<file path="src/rtl/load_store_unit_if.sv">
// Bundle of the request/response handshake and the data-memory bus seen by
// the load/store unit. The slave side is the LSU; the master side is the
// datapath plus memory that surrounds it.
interface load_store_unit_if;
    logic        req;
    logic        we;
    logic [2:0]  funct3;
    logic [63:0] addr;
    logic [63:0] wdata;
    logic        busy;
    logic        done;
    logic        err;
    logic [63:0] rdata;
    logic [63:0] mem_addr;
    logic [63:0] mem_wdata;
    logic        mem_wr;
    logic [63:0] mem_rdata;

    modport slave (
        input  req, we, funct3, addr, wdata, mem_rdata,
        output busy, done, err, rdata, mem_addr, mem_wdata, mem_wr
    );

    modport master (
        output req, we, funct3, addr, wdata, mem_rdata,
        input  busy, done, err, rdata, mem_addr, mem_wdata, mem_wr
    );
endinterface

</file>
<file path="src/rtl/load_store_unit.sv">
// RV64I load/store unit: turns byte/half/word/double accesses into
// doubleword-aligned memory cycles. Partial stores read the line, merge the
// new lanes and write it back; loads extract and extend the addressed lanes.
module load_store_unit #(
    parameter int READ_LAT = 1
) (
    input  logic               Clk,
    input  logic               Reset,
    load_store_unit_if.slave   bus
);

    typedef enum logic [2:0] {IDLE, RD, MRG, WR, DONE} state_t;

    localparam logic [2:0] LAST_RD = 3'(READ_LAT - 1);

    state_t      state_q, state_d;
    logic        we_q;
    logic [2:0]  f3_q;
    logic [2:0]  off_q;
    logic [63:0] wdata_q;
    logic        err_q;
    logic [2:0]  cnt_q;
    logic [63:0] line_q;
    logic [63:0] rdata_q;
    logic [63:0] mem_addr_q;
    logic [63:0] mem_wdata_q;

    logic        illegal;
    logic        misaligned;
    logic        bad;
    logic        is_sd;

    // Replace the addressed byte lanes of a line with the low bytes of data.
    function automatic logic [63:0] merge_line(input logic [63:0] line,
                                               input logic [63:0] data,
                                               input logic [1:0]  size,
                                               input logic [2:0]  off);
        logic [7:0]  lanes;
        logic [63:0] shifted;
        logic [63:0] merged;
        case (size)
            2'd0:    lanes = 8'h01;
            2'd1:    lanes = 8'h03;
            2'd2:    lanes = 8'h0F;
            default: lanes = 8'hFF;
        endcase
        lanes   = lanes << off;
        shifted = data << {off, 3'b000};
        merged  = line;
        for (int k = 0; k < 8; k++) begin
            if (lanes[k]) merged[8*k +: 8] = shifted[8*k +: 8];
        end
        return merged;
    endfunction

    // Pull the addressed lanes down to bit 0 and sign- or zero-extend them.
    function automatic logic [63:0] extend_load(input logic [63:0] line,
                                                input logic [2:0]  f3,
                                                input logic [2:0]  off);
        logic [63:0] sh;
        sh = line >> {off, 3'b000};
        case (f3)
            3'b000:  return {{56{sh[7]}},  sh[7:0]};
            3'b001:  return {{48{sh[15]}}, sh[15:0]};
            3'b010:  return {{32{sh[31]}}, sh[31:0]};
            3'b100:  return {56'd0, sh[7:0]};
            3'b101:  return {48'd0, sh[15:0]};
            3'b110:  return {32'd0, sh[31:0]};
            default: return sh;
        endcase
    endfunction

    assign illegal    = bus.we ? bus.funct3[2] : (bus.funct3 == 3'b111);
    assign misaligned = ((bus.funct3[1:0] == 2'd1) && bus.addr[0])            ||
                        ((bus.funct3[1:0] == 2'd2) && (bus.addr[1:0] != 2'd0)) ||
                        ((bus.funct3[1:0] == 2'd3) && (bus.addr[2:0] != 3'd0));
    assign bad        = illegal | misaligned;
    assign is_sd      = bus.we && (bus.funct3 == 3'b011);

    // State register.
    always_ff @(posedge Clk) begin
        if (Reset) state_q <= IDLE;
        else       state_q <= state_d;
    end

    // Next-state logic; a full doubleword store skips the read and merge.
    always_comb begin
        state_d = state_q;
        case (state_q)
            IDLE: begin
                if (bus.req) begin
                    if (bad)        state_d = DONE;
                    else if (is_sd) state_d = WR;
                    else            state_d = RD;
                end
            end
            RD:      if (cnt_q == LAST_RD) state_d = we_q ? MRG : DONE;
            MRG:     state_d = WR;
            WR:      state_d = DONE;
            DONE:    state_d = IDLE;
            default: state_d = IDLE;
        endcase
    end

    // Request capture, read-count, line capture, load result and merge.
    always_ff @(posedge Clk) begin
        if (Reset) begin
            we_q        <= 1'b0;
            f3_q        <= 3'd0;
            off_q       <= 3'd0;
            wdata_q     <= 64'd0;
            err_q       <= 1'b0;
            cnt_q       <= 3'd0;
            line_q      <= 64'd0;
            rdata_q     <= 64'd0;
            mem_addr_q  <= 64'd0;
            mem_wdata_q <= 64'd0;
        end else begin
            case (state_q)
                IDLE: begin
                    if (bus.req) begin
                        we_q    <= bus.we;
                        f3_q    <= bus.funct3;
                        off_q   <= bus.addr[2:0];
                        wdata_q <= bus.wdata;
                        err_q   <= bad;
                        cnt_q   <= 3'd0;
                        if (!bad) begin
                            mem_addr_q <= {bus.addr[63:3], 3'b000};
                            if (is_sd) mem_wdata_q <= bus.wdata;
                        end
                    end
                end
                RD: begin
                    cnt_q <= cnt_q + 3'd1;
                    if (cnt_q == LAST_RD) begin
                        line_q <= bus.mem_rdata;
                        if (!we_q) rdata_q <= extend_load(bus.mem_rdata, f3_q, off_q);
                    end
                end
                MRG:     mem_wdata_q <= merge_line(line_q, wdata_q, f3_q[1:0], off_q);
                default: ;
            endcase
        end
    end

    assign bus.busy      = (state_q != IDLE);
    assign bus.done      = (state_q == DONE);
    assign bus.err       = (state_q == DONE) && err_q;
    assign bus.mem_wr    = (state_q == WR);
    assign bus.rdata     = rdata_q;
    assign bus.mem_addr  = mem_addr_q;
    assign bus.mem_wdata = mem_wdata_q;

endmodule

</file>
<file path="src/flat_wrapper.sv">
// flat-port wrapper written by rule: the top's interface ports become plain ports
module load_store_unit_flat 
#(
    parameter int READ_LAT = 1
)
  (Clk, Reset, bus_req, bus_we, bus_funct3, bus_addr, bus_wdata, bus_mem_rdata, bus_busy, bus_done, bus_err, bus_rdata, bus_mem_addr, bus_mem_wdata, bus_mem_wr);
  load_store_unit_if bus_i ();
  input  logic Clk;
  input  logic Reset;
  input wire logic [$bits(bus_i.req)-1:0] bus_req;
  input wire logic [$bits(bus_i.we)-1:0] bus_we;
  input wire logic [$bits(bus_i.funct3)-1:0] bus_funct3;
  input wire logic [$bits(bus_i.addr)-1:0] bus_addr;
  input wire logic [$bits(bus_i.wdata)-1:0] bus_wdata;
  input wire logic [$bits(bus_i.mem_rdata)-1:0] bus_mem_rdata;
  output wire logic [$bits(bus_i.busy)-1:0] bus_busy;
  output wire logic [$bits(bus_i.done)-1:0] bus_done;
  output wire logic [$bits(bus_i.err)-1:0] bus_err;
  output wire logic [$bits(bus_i.rdata)-1:0] bus_rdata;
  output wire logic [$bits(bus_i.mem_addr)-1:0] bus_mem_addr;
  output wire logic [$bits(bus_i.mem_wdata)-1:0] bus_mem_wdata;
  output wire logic [$bits(bus_i.mem_wr)-1:0] bus_mem_wr;
  assign bus_i.req = bus_req;
  assign bus_i.we = bus_we;
  assign bus_i.funct3 = bus_funct3;
  assign bus_i.addr = bus_addr;
  assign bus_i.wdata = bus_wdata;
  assign bus_i.mem_rdata = bus_mem_rdata;
  assign bus_busy = bus_i.busy;
  assign bus_done = bus_i.done;
  assign bus_err = bus_i.err;
  assign bus_rdata = bus_i.rdata;
  assign bus_mem_addr = bus_i.mem_addr;
  assign bus_mem_wdata = bus_i.mem_wdata;
  assign bus_mem_wr = bus_i.mem_wr;
  load_store_unit #(.READ_LAT(READ_LAT)) u_core (.Clk(Clk), .Reset(Reset), .bus(bus_i));
endmodule
</file>
<file path="config.mk">
export PLATFORM = asap7
export DESIGN_NAME = load_store_unit_flat
export DESIGN_NICKNAME = d
export VERILOG_FILES = /design/src/rtl/load_store_unit_if.sv /design/src/rtl/load_store_unit.sv /design/src/flat_wrapper.sv
export SDC_FILE = /design/constraint.sdc
export NUM_CORES = 1
export LEC_CHECK = 0
export ABC_AREA = 1
export BUFFER_PORTS_ARGS = -buffer_cell BUFx4_ASAP7_75t_R
export CORE_MARGIN = 1
export CORE_UTILIZATION = 31
export CORNER = BC
export DETAILED_ROUTE_END_ITERATION = 10
export PLACE_DENSITY_LB_ADDON = 0.12
export REMOVE_ABC_BUFFERS = 1
export SLEW_MARGIN = 20
export SYNTH_ARGS = -nofsm -noshare
export SYNTH_HDL_FRONTEND = slang
export SYNTH_SLANG_ARGS = --single-unit
</file>
<file path="constraint.sdc">
# times in ps, capacitances in fF
create_clock -name Clk -period 310 [get_ports Clk]
set_input_delay 31 -clock Clk [delete_from_list [all_inputs] [get_ports Clk]]
set_output_delay 31 -clock Clk [all_outputs]
set_load 5 [all_outputs]
</file>
==> reports/summary.txt, run 1 <==
status - completed
Antenna Nets Post-Route - 0
critical path endpoint category - flop
Post-Syn Instances - 2,442
area grow syn2layout - 28.64%
Via Count - 25,070
initial DRC count - 444
CP Cell Sequence - INVx3, BUFx24, NAND2x1, NAND2x1, NAND2x1, AND2x2, AOI21x1, AOI21x1, AOI21x1
ANT cells - 0
Tcrit/Tclk final - 94.96%
final setup vio count - 0
final cell count without fillers - 3,455
wire length per cell - 2.930 um
Synth cell types - 31
# rows - 112
f_max - 3397 MHz
CP max FO - 78
leakage - 231.6 nW
fin area - 368.3 um2
clock sink count - 331
sequential power share - 35.6%
Placer Congestion - 0.5923
Routed WL - 10,120 um
FF-to-FF setup slack - 16 ps
minimum hold slack - 2.660 ps
Die Wd - 32.39 um
synth warn - 1
core box area - 917.7 um2
vias per inst - 7.256
DRT Pass-1 Iters - 4
total power - 5.885 mW
max_slew headroom - 16.38%
P per Cell Area - 15,980 mW/mm2
TritonCTS clock tree - done
vias in the first global route - 23,330
Worst Path Buf+Inv - 2
Peak supply drop - 5.115 mV
Buffers on Ports - 391
setup repair bufs after CTS - 0
mapped cell area - 286.3 um2
Data required, critical path - 382 ps
Tot GR Track Use - 11.30%
crit start category - flop
final setup skew - 9.595 ps
Clock power frac - 24.4%
Post-route DRC - 0
CP Class - flop to flop
Sw Share - 36.95%
layout cell share with drive strength beyond 1 - 41.37%
top-level I/O count - 395
number of buffers created by CTS - 21
Synth Area per Inst - 0.1172 um2
M2 GRT Util - 27.46%
Critical Path Max Stage Delay - 79 ps
placed inst area - 328.4 um2
M4 GRT Util - 2.791%
Crit path max-delay family - simple AND/OR/NAND/NOR gates
first-pass GRT wire length - 14,420 um
Filler Cell Count - 4,794
Die Area - 0.001049 mm2
Final TNS setup - 0 ps
Slowest cell on crit path - DFFHQNx3
M3 Use GR - 22.28%
net switching power - 2.175 mW
worst-skew pair later-pin latency - 74 ps
Comb power frac - 40.0%
final slew viol count - 0
HPWL after DPL - 7112 um
Clock Tree Root - BUFx8
Worst-Margin Slew - 267.6 ps
Yosys reg bits - 331
total grt overflow - 0
worst path arrival time - 366 ps
RSZ-0062 raised after global routing - no
endpoints failing hold - 0
P_int - 3.710 mW
pin count of the biggest net entering global routing - 116
H-tree level count - 1
fin crit period - 294.4 ps
max_cap viols - 0
Seq/Total Area, Yosys - 33.71%
Clock Path Buffers - 3
NumNets Final - 3,359
GR peak layer - M2
Initial Utilization - 31.20%
Hold WC Path Type - input port to flop
Placed Cells - 3,000
Clock transition at path regs - 21 ps
Die Ht - 32.39 um
logic make-up after synthesis:
family | synth area share, %
DFF | 33.71
and+or+nand+nor | 17.47
AOI/OAI and AO/OA | 38.15
other | 0.01528
buffers and inverters | 10.66
power groups by stage:
stage	Clock (mW)	Sequential, mW	Combinational (mW)
floorplan	0	2.17	1.71
global placement	0	2.15	2.21
detailed placement	0	2.15	2.21
CTS	1.45	2.10	2.34
global route	1.49	2.10	2.44
finish	1.43	2.10	2.36
area by class of cell:
cell class	instances	area [um2]	area share (%)
tap	281	8.194	2.225
sequential	331	96.58	26.22
timing repair buffer	884	78.80	21.40
clock buffer	32	8.486	2.304
clock inverter	5	0.9623	0.2613
multi-input combinational	1564	159.4	43.27
inverter	355	15.80	4.291
tie	3	0.1312	0.03563
state kept, by name, summed over array words and instances (netlist names):
signal / flops
u_core.bus.mem_wdata: 64
u_core.bus.rdata: 64
u_core.line_q: 64
u_core.wdata_q: 64
u_core.bus.mem_addr: 61
u_core.cnt_q: 3
u_core.f3_q: 3
u_core.off_q: 3
u_core.state_q: 3
u_core.err_q: 1
u_core.we_q: 1
metal layers:
| metal | up-vias | wire, um |
|---|---|---|
| M5 | 0 | 382 |
| M6 | 0 | 0 |
| M2 | 13890 | 4171 |
| M7 | - | 0 |
| M4 | 313 | 863 |
| M1 | 9403 | - |
| M3 | 1462 | 4706 |
synthesized netlist by cell type:
cell,count,share of area (%)
INVx1,344,5.3
BUFx2,149,3.8
AND3x2,2,0.071
AND3x1,16,0.49
OA21x2,188,6.7
NAND2x2,3,0.15
BUFx4f,5,0.20
NAND3x1,10,0.56
AO22x1,5,0.23
BUFx3,35,1.1
AOI211x1,2,0.12
NAND2x1,270,8.2
OAI22x1,10,0.51
INVx4,1,0.031
BUFx6f,1,0.051
AOI21x1,297,12
AO21x1,227,6.9
INVx3,2,0.051
BUFx5,1,0.041
NOR3x1,1,0.056
OR2x2,4,0.12
OR3x1,3,0.092
OAI21x1,155,6.3
INVx2,8,0.16
NOR2x1,172,5.3
NOR2x2,5,0.25
AND2x2,71,2.2
OA211x2,101,4.1
TIELOx1,1,0.015
AOI22x1,22,1.1
DFFHQNx1,331,34
path summary, 6_finish.rpt:
check,start,end,depth (start not counted)
worst max-delay path,u_core.off_q[0],u_core.bus.mem_wdata[20],9
worst min-delay path,bus_wdata[39],u_core.bus.mem_wdata[39],5
worst max register to register,u_core.off_q[0],u_core.bus.mem_wdata[20],9
worst min register to register,u_core.line_q[15],u_core.line_q[15],1
per-stage QoR:
| step | utilization (%) | setup WS, ps |
|---|---|---|
| global placement | 35.78 | 47.80 |
| CTS | 40.06 | 39.82 |
| global route | 40.13 | 20.53 |
| floorplan | - | -713.5 |
| detailed placement | 35.78 | 41.63 |
| finish | 40.13 | 15.61 |
layout by cell type, fill, tap and decap left out, types with 5 or more instances in the layout:
| cell | count |
|---|---|
| BUFx2 | 420 |
| BUFx4 | 391 |
| INVx1 | 342 |
| DFFHQNx1 | 328 |
| AOI21x1 | 297 |
| NAND2x1 | 268 |
| AO21x1 | 227 |
| OA21x2 | 188 |
| NOR2x1 | 172 |
| OAI21x1 | 155 |
| OA211x2 | 101 |
| AND2x2 | 71 |
| BUFx3 | 48 |
| BUFx6f | 26 |
| AOI22x1 | 22 |
| BUFx16f | 18 |
| AND3x1 | 16 |
| OAI22x1 | 10 |
| NAND3x1 | 10 |
| INVx2 | 8 |
| NAND2x2 | 5 |
| NOR2x2 | 5 |
| INVx3 | 5 |
| AO22x1 | 5 |
what timing repair did:
action	CTS	global route
resized for setup	0	0
hold buffers	409	9
endpoints found under the hold margin	283	9
worst register-to-register path, stage by stage (launching register included):
cell	delay (ps)
DFFHQNx3	79
INVx3	31
BUFx24	31
NAND2x1	73
NAND2x1	16
NAND2x1	14
AND2x2	18
AOI21x1	9
AOI21x1	14
AOI21x1	8
(Power assumes the default switching activity.)
==> inputs of run 2 (changes only) <==
Settings changed: CTS_BUF_LIST from default to BUFx4_ASAP7_75t_R BUFx8_ASAP7_75t_R.
==> reports/summary.txt, run 2 (synthesis gave the netlist of run 1 again) <==
status - completed
Post-route DRC - 0
Antenna Nets Post-Route - 0
# hold bufs at CTS - 344
ANT cells - 0
Die Area - 0.001049 mm2
layout cell share with drive strength beyond 1 - 40.73%
commonest non-fill, non-tap cell in the layout - BUFx4
total grt overflow - 0
top-level I/O count - 395
f_max - 3387 MHz
area grow syn2layout - 27.41%
first-pass GRT wire length - 14,400 um
Sw Share - 36.26%
net switching power - 2.161 mW
worst path arrival time - 358 ps
clock sink count - 331
Clock Path Buffers - 3
Clock power frac - 25.7%
vias per inst - 7.257
Initial Utilization - 31.20%
HPWL after DPL - 7112 um
endpoints failing hold - 0
pin count of the biggest net entering global routing - 116
crit start category - flop
Worst-Margin Slew - 295.7 ps
Placer Congestion - 0.5923
commonest non-fill, non-tap cells in the layout - BUFx4 (410), BUFx2 (344), INVx1 (342)
NumNets Final - 3,307
H-tree level count - 2
Routed WL - 10,100 um
number of buffers created by CTS - 43
setup ws final - 14.73 ps
core box area - 917.7 um2
Hold WC Path Type - input port to flop
TritonCTS clock tree - done
final setup skew - 5.527 ps
final cell count without fillers - 3,421
Comb power frac - 39.1%
placed inst area - 328.4 um2
Placed Cells - 3,000
FF-to-FF setup slack - 15 ps
fin crit period - 295.3 ps
final slew viol count - 0
leakage - 228.6 nW
critical path endpoint category - flop
Die Ht - 32.39 um
Clock transition at path regs - 12 ps
Via Count - 24,830
P_int - 3.797 mW
fin area - 364.8 um2
Die Wd - 32.39 um
post-layout util - 39.75%
Peak supply drop - 4.583 mV
max_slew headroom - 7.580%
sequential power share - 35.3%
total power - 5.958 mW
Buffers on Ports - 391
final setup vio count - 0
CP Class - flop to flop
Data required, critical path - 373 ps
Post-CTS Resized - 0
max_cap viols - 0
initial DRC count - 444
pre-CTS WS - 41.63 ps
RSZ-0062 raised after global routing - no
# rows - 112
Tcrit/Tclk final - 95.25%
CP max FO - 78
Clock Tree Root - BUFx8
vias in the first global route - 23,270
setup repair bufs after CTS - 0
wire length per cell - 2.951 um
worst-skew pair later-pin latency - 68 ps
Tot GR Track Use - 11.33%
DRT Pass-1 Iters - 6
P per Cell Area - 16,330 mW/mm2
[run 2: path summary, 6_finish.rpt]
kind | endpoint | depth (start not counted) | start
setup / recovery | u_core.bus.mem_wdata[20] | 9 | u_core.off_q[0]
hold / removal | u_core.wdata_q[30] | 3 | bus_wdata[30]
hold reg to reg | u_core.line_q[15] | 1 | u_core.line_q[15]
setup reg to reg | u_core.bus.mem_wdata[20] | 9 | u_core.off_q[0]
[run 2: worst max-delay path, cell delays in order (launching register included)]
cell      delay, ps
DFFHQNx3         77
INVx3            24
BUFx24           30
NAND2x1          32
NAND2x1          15
NAND2x1          14
AND2x2           18
AOI21x1           9
AOI21x1          15
AOI21x1           8
[run 2: cell type report]
cell class | instances | area, um2
clock buffers | 69 | 10.69
clock inverters | 8 | 0.6269
fillers | 4817 | 552.9
inverters | 355 | 15.80
multi-input cells | 1564 | 159.4
flip-flops and latches | 331 | 96.58
well taps | 281 | 8.194
tie cells | 3 | 0.1312
repair buffers | 810 | 73.41
[run 2: routing by layer]
layer / routed length [um] / up-vias / global-route usage (%)
M7: 0 / - / 0
M6: 0 / 0 / 0
M5: 416 / 0 / 2.897
M2: 4153 / 13730 / 27.24
M3: 4629 / 1439 / 22.04
M4: 897 / 342 / 3.177
M1: - / 9317 / -
[run 2: metrics by stage]
stage,setup TNS (ps),hold WS [ps]
6_report,0,5.250
5_1_grt,0,0.05299
4_1_cts,0,0.1246
3_5_place_dp,0,36.23
3_3_place_gp,0,35.50
2_1_floorplan,-102517,34.29
[run 2: power groups by stage]
stage / clock (mW) / combinational, mW / sequential, mW
floorplan: 0 / 1.71 / 2.17
global placement: 0 / 2.21 / 2.15
detailed placement: 0 / 2.21 / 2.15
CTS: 1.54 / 2.32 / 2.10
global route: 1.60 / 2.41 / 2.11
finish: 1.53 / 2.33 / 2.10
==> inputs of run 3 (changes only) <==
Settings changed: ABC_AREA 1 to default.
==> reports/summary.txt, run 3 <==
Peak supply drop - 4.406 mV
FF-to-FF setup slack - 0.3 ps
leakage - 219.2 nW
ANT cells - 0
Yosys reg bits - 331
Hold WC Path Type - input port to flop
Post-CTS Resized - 0
Antenna Nets Post-Route - 0
top-level I/O count - 395
first-pass GRT wire length - 14,060 um
critical path endpoint category - flop
Seq/Total Area, Yosys - 35.86%
initial DRC count - 537
Post-Syn Instances - 2,123
Routed WL - 10,060 um
CP max FO - 69
Placer Congestion - 0.5708
setup repair bufs after CTS - 0
M3 Use GR - 22.79%
final setup skew - 5.088 ps
final setup vio count - 0
Tcrit/Tclk final - 99.89%
HPWL after DPL - 6953 um
worst-skew pair later-pin latency - 67 ps
total grt overflow - 0
RSZ-0062 raised after global routing - no
vias in the first global route - 21,280
Tot GR Track Use - 11.72%
fin crit period - 309.7 ps
Crit path max-delay family - simple AND/OR/NAND/NOR gates
Filler Cell Count - 4,418
Synth cell types - 40
Multi-input gate area - 145.5 um2
crit start category - flop
DRT Pass-1 Iters - 6
M2 GRT Util - 28.49%
Die Ht - 31.46 um
Die Wd - 31.46 um
CP Cell Sequence - BUFx6f, AND2x2, AO22x2, OAI21x1, AND4x2, BUFx3, AOI221x1
Synth Area per Inst - 0.1268 um2
f_max - 3229 MHz
M3 wire len - 4646 um
M4 GRT Util - 2.936%
pin count of the biggest net entering global routing - 70
max_slew headroom - 36.32%
Buffers on Ports - 391
commonest cells in the netlist - DFFHQNx1 (331), OA211x2 (293), INVx1 (248), NAND2x1 (227), BUFx2 (185)
P per Cell Area - 14,600 mW/mm2
clock sink count - 331
Clock Path Buffers - 3
# rows - 108
count leader, synth - DFFHQNx1
core box area - 858.2 um2
M2 wire length - 4181 um
max_cap viols - 0
layout cell share with drive strength beyond 1 - 50.81%
NumNets Final - 2,870
H-tree level count - 2
ys flop type - DFFHQNx1
Yosys top cell area share - 35.86%
Synth area leaders - DFFHQNx1 (36%), OA211x2 (13%), NAND2x1 (7.4%)
area grow syn2layout - 25.69%
placed inst area - 308.6 um2
Clock transition at path regs - 12 ps
Data required, critical path - 370 ps
Clock Tree Root - BUFx8
# hold bufs at CTS - 246
vias per inst - 8.092
final slew viol count - 0
status - completed
commonest non-fill, non-tap cells in the layout - BUFx4 (404), DFFHQNx1 (329), OA211x2 (293)
wire length per cell - 3.385 um
endpoints failing hold - 0
worst path arrival time - 369 ps
Critical Path Max Stage Delay - 59 ps
synth warn - 1
Via Count - 24,040
Worst Path Buf+Inv - 2
M4 wire length - 824 um
leading area contributor after synthesis - DFFHQNx1
GR peak layer - M2
commonest non-fill, non-tap cell in the layout - BUFx4
mapped cell area - 269.1 um2
fin area - 338.3 um2
Initial Utilization - 31.36%
Worst-Margin Slew - 203.8 ps
Synth async-reset ratio - 0%
Post-route DRC - 0
number of buffers created by CTS - 44
CP Class - flop to flop
TritonCTS clock tree - done
Die Area - 990.0 um2
minimum hold slack - 4.998 ps
register area - 96.56 um2
Slowest cell on crit path - DFFHQNx3
[run 3: worst register-to-register path, stage delays in order (launching register included)]
cell and delay, ps:
DFFHQNx3 59, BUFx6f 33, AND2x2 79, AO22x2 32
OAI21x1 11, AND4x2 28, BUFx3 32, AOI221x1 29
[run 3: worst paths after layout]
check / cells after the start / from / endpoint
worst max-delay path: 7 / u_core.off_q[0] / u_core.bus.rdata[49]
worst min-delay path: 3 / bus_mem_rdata[6] / u_core.line_q[6]
worst max register to register: 7 / u_core.off_q[0] / u_core.bus.rdata[49]
worst min register to register: 1 / u_core.bus.rdata[5] / u_core.bus.rdata[5]
[run 3: per-stage QoR]
stage               worst slack, ps  TNS [ps]  power (mW)  std cells  util (%)
floorplan                    -860.6   -143177       3.050       1915         -
detailed placement            24.28         0       3.341       2647     35.96
global placement              25.49         0       3.341       2647     35.96
finish                       0.3422         0       4.938       2971     39.42
CTS                           19.06         0       4.940       2968     39.39
global route                  4.762         0       5.063       2971     39.42
[run 3: metal layers]
layer  share of wire [%]  vias up
M5                   4.0        0
M2                    42    13570
M3                    46     1499
M6                     0        0
M4                   8.2      364
M7                     0        -
M1                     -     8608
[run 3: report_power, final]
group	internal, mW	switching, mW	total (mW)
Combinational	0.711	0.788	1.50
Sequential	1.79	0.0941	1.88
Clock	0.916	0.639	1.55
[run 3: cell type report]
cell class / instances / area share, %
clock buffer: 69 / 3.288
clock inverter: 6 / 0.1207
inverter: 249 / 3.245
multi-input combinational: 1332 / 43.00
sequential: 331 / 28.54
tap: 271 / 2.336
tie: 3 / 0.03879
timing repair buffer: 710 / 19.42
[run 3: cell families (layout without fill, tap and decap cells)]
family / after synthesis / in the layout / synth area share (%)
flip-flops: 331 / 331 / 35.86
AND/OR/NAND/NOR: 559 / 559 / 18.50
buffers and inverters: 459 / 1034 / 10.12
other: 1 / 3 / 0.01625
AO/OA/AOI/OAI: 773 / 773 / 35.50
